===== config.mk =====
export PLATFORM = ihp-sg13g2
export DESIGN_NAME = vr_vc_converter
export DESIGN_NICKNAME = d
export VERILOG_FILES = /design/src/rtl/vr_vc_converter.sv
export SDC_FILE = /design/constraint.sdc
export NUM_CORES = 1
export LEC_CHECK = 0
export ABC_AREA = 1
export BUFFER_PORTS_ARGS = -buffer_cell sg13g2_buf_2
export CAP_MARGIN = 20
export CORE_AREA = 18 18 81 84
export DETAILED_ROUTE_END_ITERATION = 10
export DIE_AREA = 0 0 99 102
export PLACE_DENSITY = 0.55
export SLEW_MARGIN = 40
export SYNTH_ARGS = -nofsm -noshare
export SYNTH_HDL_FRONTEND = slang
export SYNTH_SLANG_ARGS = --single-unit

===== constraint.sdc =====
create_clock -name clk -period 1.05 [get_ports clk]
set_input_delay 0.105 -clock clk [delete_from_list [all_inputs] [get_ports clk]]
set_output_delay 0.105 -clock clk [all_outputs]
set_load 0.01 [all_outputs]

===== src/rtl/vr_vc_converter.sv =====
// ----------------------------------------------------------------------------
// vr_vc_converter
//   Bridges a valid/ready upstream to a credit-based downstream.
//   The downstream receiver grants CREDIT_NUM buffer slots. Each accepted
//   beat spends one credit; each m_credit_i pulse returns one. When no credit
//   is left the block stalls upstream by dropping s_ready_o.
//
// Handshake semantics:
//   Upstream (valid/ready): a beat transfers in any cycle where s_valid_i and
//   s_ready_o are both high. s_ready_o depends only on registered state, so
//   upstream may look at it without creating a combinational loop. s_data_i
//   is sampled only in the transfer cycle.
//   Downstream (valid/credit): m_valid_o is a one-cycle pulse per beat,
//   qualifying m_data_o. m_credit_i is a one-cycle pulse per freed slot.
//
// Ports:
//   clk, rst_n     clock, asynchronous active-low reset
//   s_data_i       upstream payload
//   s_valid_i      upstream valid
//   s_ready_o      upstream ready (credit available and no error)
//   m_data_o       downstream payload, held between beats
//   m_valid_o      downstream valid pulse
//   m_credit_i     credit return pulse
//   credit_cnt_o   credits currently available
//   err_o          sticky credit-overflow flag, cleared only by reset
// ----------------------------------------------------------------------------
module vr_vc_converter #(
  parameter int DATA_WIDTH = 8,
  parameter int CREDIT_NUM = 2
) (
  input  logic                            clk,
  input  logic                            rst_n,
  input  logic [DATA_WIDTH-1:0]           s_data_i,
  input  logic                            s_valid_i,
  output logic                            s_ready_o,
  output logic [DATA_WIDTH-1:0]           m_data_o,
  output logic                            m_valid_o,
  input  logic                            m_credit_i,
  output logic [$clog2(CREDIT_NUM+1)-1:0] credit_cnt_o,
  output logic                            err_o
);

  localparam int CW = $clog2(CREDIT_NUM + 1);
  localparam logic [CW-1:0] CREDIT_MAX = CW'(CREDIT_NUM);
  localparam logic [CW-1:0] ONE        = CW'(1);

  logic [CW-1:0] credit_cnt;
  logic          err;
  logic          accept;

  // Ready is a pure decode of registered state; no input feeds it.
  assign s_ready_o    = (credit_cnt != '0) && !err;
  assign accept       = s_valid_i && s_ready_o;
  assign credit_cnt_o = credit_cnt;
  assign err_o        = err;

  always_ff @(posedge clk or negedge rst_n) begin
    if (!rst_n) begin
      m_valid_o  <= 1'b0;
      m_data_o   <= '0;
      credit_cnt <= CREDIT_MAX;
      err        <= 1'b0;
    end else begin
      m_valid_o <= accept;
      if (accept) begin
        m_data_o <= s_data_i;
      end

      // A simultaneous spend and return cancel out, so only the two
      // one-sided cases touch the counter.
      unique case ({accept, m_credit_i})
        2'b10: credit_cnt <= credit_cnt - ONE;
        2'b01: begin
          // A return with every credit already home means the downstream
          // miscounted: saturate and latch the error.
          if (credit_cnt == CREDIT_MAX) begin
            err <= 1'b1;
          end else begin
            credit_cnt <= credit_cnt + ONE;
          end
        end
        default: ;
      endcase
    end
  end

endmodule


# After elaboration in Yosys (flattened, before gate mapping)
# Cells that the tools add are included.
# classes
reduce_logical	7
n_addsub	2
eq_ne	4
muxes	2
# op_table
op	n
2-bit equality test, second input constant	2
2-bit case mux with 2 select lines	1
2-bit AND reduction	2
2-bit nonzero test	2
2-bit by 1-bit adder with 2-bit output, second input constant	1
2-bit by 1-bit equality test with 1-bit output, second input constant	1
1-bit logical AND	2
2-bit two-way mux	1
2-bit inequality test, second input constant	1
2-bit by 1-bit subtractor with 2-bit output, second input constant	1
1-bit zero test	1
# totals
out_inout_bits	13
ff_bits	12

# Longest topological paths before layout
# Gate-level depths: netlist (run 1).
# depth
ltp_word	6
depth_mapped	8
mapped_depth_nobuf	8

# Worst setup path after synthesis (run 1)
# OpenSTA, ideal clock, no wires.
# synth_path
path_type	register to register
from	reg credit_cnt[0] (netlist: credit_cnt_o[0])
to	reg credit_cnt[0] (netlist: credit_cnt_o[0])
t_required_ps	932
n_path_buf	1
arrival_ps	726
path_stages_with_launch	8
setup_time_ps	118
synth_period_minus_slack_ps	844
setup_slack_ps	206
path_cell_list	dfrbpq_1 > inv_4 > nand2_2 > nand3_1 > buf_8 > nand3_1 > nand3_1 > nand2_1
# synth_via
elab_chain_len	6
# synth_rtl
element	line	source
from (decl)	47	logic [CW-1:0] credit_cnt;
from (signal assigned)	72	2'b10: credit_cnt <= credit_cnt - ONE;
from (signal assigned)	79	credit_cnt <= credit_cnt + ONE;
2-bit nonzero test	52	assign s_ready_o = (credit_cnt != '0) && !err;
1-bit logical AND	52	
1-bit logical AND	53	assign accept = s_valid_i && s_ready_o;
2-bit by 1-bit equality test with 1-bit output or 2-bit equality test (tied branches)	71	unique case ({accept, m_credit_i})
2-bit inequality test (no line) or 2-bit nonzero test (tied branches)	--	
2-bit AND reduction (no line)	--	
# Parallel ways exist; a longest one is shown, timed or not. The select of a mux whose other input is x is not followed.
# A chain may end at the register's enable or synchronous reset.

# Worst setup path in the final report (run 1)
# layout_path
from	reg credit_cnt[1] (netlist: credit_cnt_o[1])
to	reg m_data_o[5]
# layout_via
elab_chain_len	3
# layout_rtl
element	line	source
2-bit nonzero test	52	
1-bit logical AND	52	
1-bit logical AND	53	
to (signal assigned)	66	m_data_o <= s_data_i;
to (decl)	36	output logic [DATA_WIDTH-1:0] m_data_o,
# Every way passes these cells.

==> impl_metrics.py, run 1 <==
metrics = {
    "final_layout": {
        "multiInputGateArea_um2": 330.2,
        "areaGrowthSynthToFinish_pct": 24.95,
        "drive_gt1_share_pct": 54.05,
        "final_util_pct": 30.36,
        "nNetsFinal": 88,
        "seq_area_um2": 587.9,
        "antenna_cells": 0,
        "fill_cells": 275,
    },
    "cts": {
        "postCtsHoldBufs": 0,
        "cts_setup_buffers": 0,
        "clk_latency_ns": 0.17,
        "numCtsBuffers": 3,
        "clk_pin_slew_ns": 0.07,
        "cts_sinks": 12,
        "cts_tree": "done",
        "root_buffer": "buf_2",
        "htreeDepth": 1,
        "clockBufferDepth": 2,
        "ctsResizeCount": 0,
    },
    "drt": {
        "vias_per_cell": 5.122,
        "drc": 0,
        "drtAntennaViolNets": 0,
        "dr_wl_metal3_mm": 1.050,
        "dr_total_vias": 379,
        "drt_wl_total_mm": 1.930,
        "route.metal4.wl_um": 0,
        "wl_per_cell_um": 26.08,
        "drt_iter0_markers": 11,
        "dr.pass1.iters": 2,
        "wl_metal2_um": 880,
    },
    "worst_hold_path": {
        "hold_class": "input pin to flop",
    },
    "setup_path": {
        "critical_path.startpoint_type": "flop",
        "slowest_stage": "dfrbpq_1",
        "path_cells": "nand2_2 -> nand3_1 -> buf_1 -> mux2_2",
        "criticalPathCategory": "flop to flop",
        "cp-end-kind": "flop",
        "crit_family": "flip-flops",
        "critPathMaxStageDelay_ns": 0.24,
        "crit_fanout": 8,
        "cp_data_arrival_time_ns": 1.00,
        "required_ns": 1.11,
        "path_buf_inv": 1,
    },
    "placement": {
        "globalplace.congestion": 0.4782,
        "portBuffers": 24,
        "hpwl_mm": 1.628,
    },
    "grt": {
        "grt_pass1_vias": 448,
        "grt_usage_pct": 2.816,
        "grt_pass1_wl_mm": 3.002,
        "grt_max_degree": 9,
        "antenna_found_initial": 0,
        "gr-total-overflow": 0,
    },
    "pwr": {
        "pwr-share-comb_pct": 2.9,
        "power_uw": 778.5,
        "p_sw_share_pct": 13.31,
        "power.density_nw_per_um2": 639.5,
        "power_leakage_nw": 179.4,
        "ir_drop_v": 0.001556,
        "p_seq_share_pct": 77.8,
        "power.switching_uw": 103.6,
        "p_int_uw": 674.7,
        "clockPowerShare_pct": 19.3,
    },
    "timing": {
        "setup-violations-final": 0,
        "final-hold-violation-count": 0,
        "setup_tns_ns": 0,
        "tightestPinTransition_ns": 0.2217,
        "period_needed_ns": 0.9415,
        "fanout_violations": 0,
        "rsz0062_at_grt": "no",
        "relSlewSlack_pct": 91.16,
        "clock.fmax_mhz": 1062,
        "fin_worst_skew_ns": 0.0004000,
        "slew_violations": 0,
        "final.period_utilization_pct": 89.66,
    },
    "floorplan": {
        "dieHeight_um": 102,
        "die_area_um2": 10100,
        "row_count": 17,
        "coreArea_um2": 4010,
        "io_pins": 25,
        "tapCellCount": 0,
        "die_x_um": 99,
        "start_util_pct": 24.30,
    },
    "yosys": {
        "synth.top_cells.by_count": "dfrbpq_1, mux2_2",
        "synth_comb_area_leader": "multiplexers",
        "postSynthNetCount": 57,
        "yosysMostFrequentCell": "dfrbpq_1",
        "yosys.area.top_type": "dfrbpq_1",
        "synth.area.top_cells": "dfrbpq_1, mux2_2, nand2_2, nand3_1, nand2_1",
        "ys_seq_area_share_pct": 60.34,
        "yosys_register_bits": 12,
        "syn_avg_cell_area_um2": 21.65,
        "synthXorXnorAreaFrac_pct": 1.490,
        "syn_inst": 45,
        "synth_top_area_share_pct": 60.34,
        "syn-cell-area_um2": 974.3,
        "synth_cell_types": 12,
        "muxShareOfSynthArea_pct": 16.39,
        "synth_compound_gate_area_share_pct": 0.9311,
        "synth-simple-area-share_pct": 15.08,
        "synth-main-ff-cell": "dfrbpq_1",
        "yosys_warnings": 1,
    },
    "job": {
        "drv_cap": 0,
    },
    "status": {
        "status": "complete, no violations",
    },
}
## worst paths after layout
path                                  from  slack (ns)  cells after the start         endpoint
max in group asynchronous            rst_n        0.65                      2  credit_cnt_o[0]
setup / recovery           credit_cnt_o[1]        0.11                      4      m_data_o[5]
setup reg to reg           credit_cnt_o[1]        0.11                      4      m_data_o[5]
hold reg to reg                      err_o        0.33                      2            err_o
min in group asynchronous            rst_n        0.19                      1      m_data_o[2]
hold / removal                 s_data_i[3]        0.14                      2      m_data_o[3]
## final cells by class
class                      count  area share, %
clock buffer                   3          2.235
multi-input combinational     27          27.12
sequential                    12          48.29
inverter                       5          2.683
timing repair buffer          27          19.67
## cell families (layout without fill, tap and decap cells)
logic type,Yosys count,after routing
mux,8,8
compound gates,1,1
simple gates,17,17
xor+xnor,1,1
flops,12,12
buf+inv,6,35
## metal layers
metal   track usage, %  vias to the layer above  share of wire, %
Metal5               0                        -                 0
Metal4               0                        0                 0
Metal3           5.314                        0                54
Metal2           5.971                      167                46
Metal1               -                      212                 -
## cell usage in the layout, fill, tap and decap left out, drive strengths merged
cell,netlist,final
inv,5,5
xor2,1,1
mux2,8,8
dfrbpq,12,12
nor2,4,4
nand3,4,4
nor2b,1,1
buf,1,30
nand2,8,8
o21ai,1,1
## registers in the layout, indices dropped and copies added, names as in the netlist
name,count
m_valid_o,1
credit_cnt_o,2
err_o,1
m_data_o,8
## power groups by stage
stage | sequential [mW] | combinational, mW | clock (mW)
6_report | 0.606 | 0.0224 | 0.150
5_1_grt | 0.603 | 0.0246 | 0.175
3_3_place_gp | 0.618 | 0.0231 | 0
4_1_cts | 0.605 | 0.0230 | 0.158
2_1_floorplan | 0.619 | 0.00159 | 0
3_5_place_dp | 0.618 | 0.0228 | 0
## stage by stage
| step | area (um^2) | worst slack, ns | hold slack (ns) | std cells |
|---|---|---|---|---|
| 2_1_floorplan | 974.3 | 0.2060 | 0.2020 | 45 |
| 3_3_place_gp | 1190 | 0.1423 | 0.3105 | 71 |
| 3_5_place_dp | 1190 | 0.1082 | 0.3112 | 71 |
| 4_1_cts | 1217 | 0.08765 | 0.1312 | 74 |
| 5_1_grt | 1217 | 0.006678 | 0.1159 | 74 |
| 6_report | 1217 | 0.1085 | 0.1372 | 74 |
(Power assumes the default switching activity.)
==> inputs of run 2 (changes only) <==
- CELL_PAD_IN_SITES_DETAIL_PLACEMENT: unset -> 1
- CELL_PAD_IN_SITES_GLOBAL_PLACEMENT: unset -> 2
- PLACE_DENSITY: 0.55 -> 0.74
==> run 2 against run 1 <==
  * Cell count did not move
  * Fmax up 2.5%
  * Register-to-register slack improved by 0.02 ns
  * Hold slack gained 0.0037 ns
  * Power decreased by 0.64%
  * Routed wire length grew 6.2%
  * Sequential power about the same
  * Non-clock buffer count unchanged
  * Cell area up 0.30%
  * Combinational power barely moved
  * Die area stayed put
==> impl_metrics.py, run 2 (synthesis results as in run 1) <==
metrics = {
    "status": {
        "status": "complete, no violations",
    },
    "setup_path": {
        "required_ns": 1.10,
        "cp-end-kind": "flop",
        "criticalPathCategory": "flop to flop",
        "cp_data_arrival_time_ns": 0.97,
        "critical_path.startpoint_type": "flop",
        "worst-r2r-setup-slack_ns": 0.13,
        "crit_fanout": 6,
    },
    "final_layout": {
        "regMostFlops": "m_data_o",
        "antenna_cells": 0,
        "nNetsFinal": 88,
        "mostFrequentLayoutCell": "buf_2",
        "drive_gt1_share_pct": 56.76,
        "final_cell_mix": "buf_2, dfrbpq_1, mux2_2",
        "areaGrowthSynthToFinish_pct": 25.33,
        "largest_reg_flops": 8,
    },
    "pwr": {
        "power.density_nw_per_um2": 633.5,
        "ir_drop_v": 0.002192,
        "power_leakage_nw": 173.2,
        "power_uw": 773.6,
    },
    "timing": {
        "fanout_violations": 0,
        "setup_tns_ns": 0,
        "setup-violations-final": 0,
        "slew_violations": 0,
        "fin_ws_ns": 0.1311,
        "fin_worst_skew_ns": 0.0003030,
        "final.period_utilization_pct": 87.51,
        "period_needed_ns": 0.9189,
        "clock.fmax_mhz": 1088,
        "final-hold-violation-count": 0,
        "relSlewSlack_pct": 93.34,
        "rsz0062_at_grt": "no",
        "tightestPinTransition_ns": 0.1671,
    },
    "placement": {
        "post-place-ws_ns": 0.05424,
        "hpwl_mm": 1.761,
        "portBuffers": 24,
        "globalplace.congestion": 0.4602,
    },
    "floorplan": {
        "io_pins": 25,
        "dieHeight_um": 102,
        "die_area_um2": 10100,
        "start_util_pct": 24.30,
        "coreArea_um2": 4010,
        "tapCellCount": 0,
        "row_count": 17,
        "die_x_um": 99,
    },
    "worst_hold_path": {
        "hold_class": "input pin to flop",
    },
    "cts": {
        "clk_latency_ns": 0.16,
        "clockBufferDepth": 2,
        "root_buffer": "buf_2",
        "numCtsBuffers": 3,
        "htreeDepth": 1,
        "cts_sinks": 12,
        "clk_pin_slew_ns": 0.06,
        "postCtsHoldBufs": 0,
        "cts_tree": "done",
    },
    "drt": {
        "wl_per_cell_um": 27.69,
        "drt_iter0_markers": 17,
        "drtAntennaViolNets": 0,
        "drt_wl_total_mm": 2.049,
        "route.metal4.wl_um": 0,
        "dr.pass1.iters": 3,
        "vias_per_cell": 5.284,
        "wl_metal2_mm": 1.243,
        "dr_wl_metal3_um": 805,
        "drc": 0,
        "dr_total_vias": 391,
    },
    "job": {
        "drv_cap": 0,
    },
    "grt": {
        "grt_pass1_vias": 457,
        "grt_max_degree": 8,
        "grt_pass1_wl_mm": 3.146,
        "gr-total-overflow": 0,
        "antenna_found_initial": 0,
        "grt_usage_pct": 2.952,
    },
}
[run 2: cell type report]
class	count	area (um^2)
fillers	293	2789
clock buffers	3	27.22
inverters	5	32.66
multi-input cells	27	330.2
flip-flops and latches	12	589.7
repair buffers	27	241.3
[run 2: worst paths after layout]
kind,start,to,depth (start not counted)
max in group asynchronous,rst_n,m_data_o[3],2
min reg2reg,err_o,err_o,2
min,m_credit_i,err_o,3
max,credit_cnt_o[1],credit_cnt_o[0],7
max reg2reg,credit_cnt_o[1],credit_cnt_o[0],7
min in group asynchronous,rst_n,credit_cnt_o[1],1
[run 2: critical path: stages, from the launching register on]
cell and delay, ns:
dfrbpq_1 0.25, nand2_2 0.07, nand3_1 0.06, buf_2 0.14
nand3_1 0.16, nand2_2 0.05, nand2_1 0.05, nand2_1 0.03
[run 2: what timing repair did]
item	CTS	global route
setup buffers	0	0
setup endpoints to repair	0	2
resized for setup	0	2
[run 2: per-stage QoR]
step	hold WS [ns]	std cells	cell area (um^2)	util, %
detailed placement	0.3102	71	1190	29.68
global placement	0.3111	71	1190	29.68
finish	0.1409	74	1221	30.45
global route	0.1321	74	1221	30.45
floorplan	0.2020	45	974.3	-
CTS	0.1357	74	1217	30.36
[run 2: metal layers]
layer	global-route usage [%]	share of wire, %	up-vias
Metal2	8.087	61	174
Metal1	-	-	217
Metal5	0	0	-
Metal3	4.125	39	0
Metal4	0	0	0
[run 2: power by group]
| part | switching [mW] | internal (mW) |
|---|---|---|
| registers | 0 | 0.607 |
| logic | 0.0111 | 0.0115 |
| clock network | 0.0869 | 0.0572 |
| total | 0.0980 | 0.675 |
==> inputs of run 3 (changes only) <==
- SETUP_SLACK_MARGIN: unset -> 0.15
- SKIP_CTS_REPAIR_TIMING: unset -> 1
==> run 3 against run 2 <==
  * Clock skew is 0.0026 ns higher
  * Largest power group unchanged
  * Cell area up 5.1%
  * Critical path depth is 1 lower
  * Die area is the same
  * First-iteration DRC count is 5.9% lower
  * Power about the same
  * Fmax is 6.7% higher
  * Critical endpoint is now m_data_o[5]
  * Critical path type unchanged
  * Worst setup slack better by 0.058 ns
  * Highest routed layer unchanged
  * Routed wire length up 0.83%
==> impl_metrics.py, run 3 (synthesis results as in run 1) <==
metrics = {
    "status": {
        "status": "complete, no violations",
    },
    "drt": {
        "vias_per_cell": 5.051,
        "route.metal4.wl_um": 0,
        "drtAntennaViolNets": 0,
        "drt_wl_total_mm": 2.066,
        "wl_per_cell_um": 26.15,
        "wl_metal2_mm": 1.257,
        "drt_iter0_markers": 16,
        "drc": 0,
        "dr.pass1.iters": 2,
        "dr_total_vias": 399,
        "dr_wl_metal3_um": 809,
    },
    "floorplan": {
        "tapCellCount": 0,
        "die_area_um2": 10100,
        "start_util_pct": 24.30,
        "dieHeight_um": 102,
        "io_pins": 25,
        "die_x_um": 99,
        "row_count": 17,
        "coreArea_um2": 4010,
    },
    "cts": {
        "clockBufferDepth": 2,
        "htreeDepth": 1,
        "clk_latency_ns": 0.16,
        "numCtsBuffers": 3,
        "cts_sinks": 12,
        "clk_pin_slew_ns": 0.07,
        "cts_tree": "done",
        "root_buffer": "buf_2",
    },
    "pwr": {
        "ir_drop_v": 0.002210,
        "power_leakage_nw": 170.2,
        "power.density_nw_per_um2": 603.1,
    },
    "job": {
        "drv_cap": 0,
    },
    "setup_path": {
        "critical_path.startpoint_type": "flop",
        "path_buf_inv": 3,
        "required_ns": 1.10,
        "cp_data_arrival_time_ns": 0.91,
        "crit_fanout": 4,
        "criticalPathCategory": "flop to flop",
        "path_common_cell": "buf_4",
        "critPathMaxStageDelay_ns": 0.21,
        "crit_family": "buffers and inverters",
        "slowest_stage": "dfrbpq_2",
        "path_cells": "inv_4 -> nand2_2 -> nand3_1 -> buf_4 -> buf_4 -> mux2_2",
        "cp-end-kind": "flop",
    },
    "final_layout": {
        "drive_gt1_share_pct": 59.49,
        "regMostFlops": "m_data_o",
        "stdcell_area_um2": 1283,
        "nNetsFinal": 93,
        "mostFrequentLayoutCell": "buf_2",
        "fill_cells": 290,
        "largest_reg_flops": 8,
        "final_cell_mix": "buf_2, dfrbpq_1, mux2_2, buf_1, nand2_2",
        "antenna_cells": 0,
        "areaGrowthSynthToFinish_pct": 31.66,
    },
    "timing": {
        "final.period_utilization_pct": 81.98,
        "whs_ns": 0.1404,
        "fanout_violations": 0,
        "tightestPinTransition_ns": 0.1648,
        "setup_tns_ns": 0,
        "relSlewSlack_pct": 93.43,
        "fin_worst_skew_ns": 0.002854,
        "period_needed_ns": 0.8608,
        "slew_violations": 0,
        "rsz0062_at_grt": "yes",
        "setup-violations-final": 0,
        "final-hold-violation-count": 0,
        "clock.fmax_mhz": 1162,
    },
    "placement": {
        "globalplace.congestion": 0.4602,
        "hpwl_mm": 1.761,
        "place_area_um2": 1190,
        "portBuffers": 24,
    },
    "grt": {
        "grt_max_degree": 8,
        "gr-total-overflow": 0,
        "grt_pass1_vias": 457,
        "grt_pass1_wl_mm": 3.146,
        "antenna_found_initial": 0,
        "grt_usage_pct": 2.952,
    },
    "worst_hold_path": {
        "hold_class": "input pin to flop",
    },
}
run 3: cell count changes in the layout (fill, tap and decap cells not counted):
cell and change:
buf_1 +4, buf_4 +2, nor2_1 -2, nor2_2 +2
buf_2 -1, dfrbpq_1 -1, dfrbpq_2 +1, nand2_1 -1
nand2_2 +1
run 3: final cells by class:
| cell class | count | area [um^2] | area share, % |
|---|---|---|---|
| timing repair buffer | 32 | 290.3 | 22.63 |
| clock buffer | 3 | 27.22 | 2.122 |
| sequential | 12 | 591.5 | 46.11 |
| multi-input combinational | 27 | 341.1 | 26.59 |
| inverter | 5 | 32.66 | 2.546 |
run 3: worst min-delay path, stage by stage:
cell and delay, ns:
buf_2 0.07, nand2_2 0.05, o21ai_1 0.05
run 3: stage by stage:
stage	setup WS [ns]	std cells	util, %	power, mW
global route	0.1270	79	31.99	0.7939
global placement	0.07457	71	29.68	0.6410
CTS	0.02648	74	30.36	0.7794
floorplan	0.2060	45	-	0.6203
finish	0.1892	79	31.99	0.7736
detailed placement	0.05424	71	29.68	0.6414
run 3: where the power goes:
part | total [mW] | switching (mW) | internal, mW
logic | 0.0227 | 0.0112 | 0.0116
registers | 0.607 | 0 | 0.607
clock network | 0.144 | 0.0867 | 0.0572
run 3: final timing paths:
| check | endpoint | from | cells after the start | slack (ns) |
|---|---|---|---|---|
| hold reg to reg | err_o | err_o | 2 | 0.33 |
| setup / recovery | m_data_o[5] | credit_cnt_o[0] | 6 | 0.19 |
| min in group asynchronous | credit_cnt_o[0] | rst_n | 1 | 0.18 |
| max in group asynchronous | m_data_o[3] | rst_n | 2 | 0.63 |
| setup reg to reg | m_data_o[5] | credit_cnt_o[0] | 6 | 0.19 |
| hold / removal | err_o | m_credit_i | 3 | 0.14 |
run 3: layer usage:
layer | global-route usage [%] | vias to the layer above | part of all wire (%)
Metal4 | 0 | 0 | 0
Metal1 | - | 226 | -
Metal3 | 4.125 | 0 | 39
Metal2 | 8.087 | 173 | 61
Metal5 | 0 | - | 0
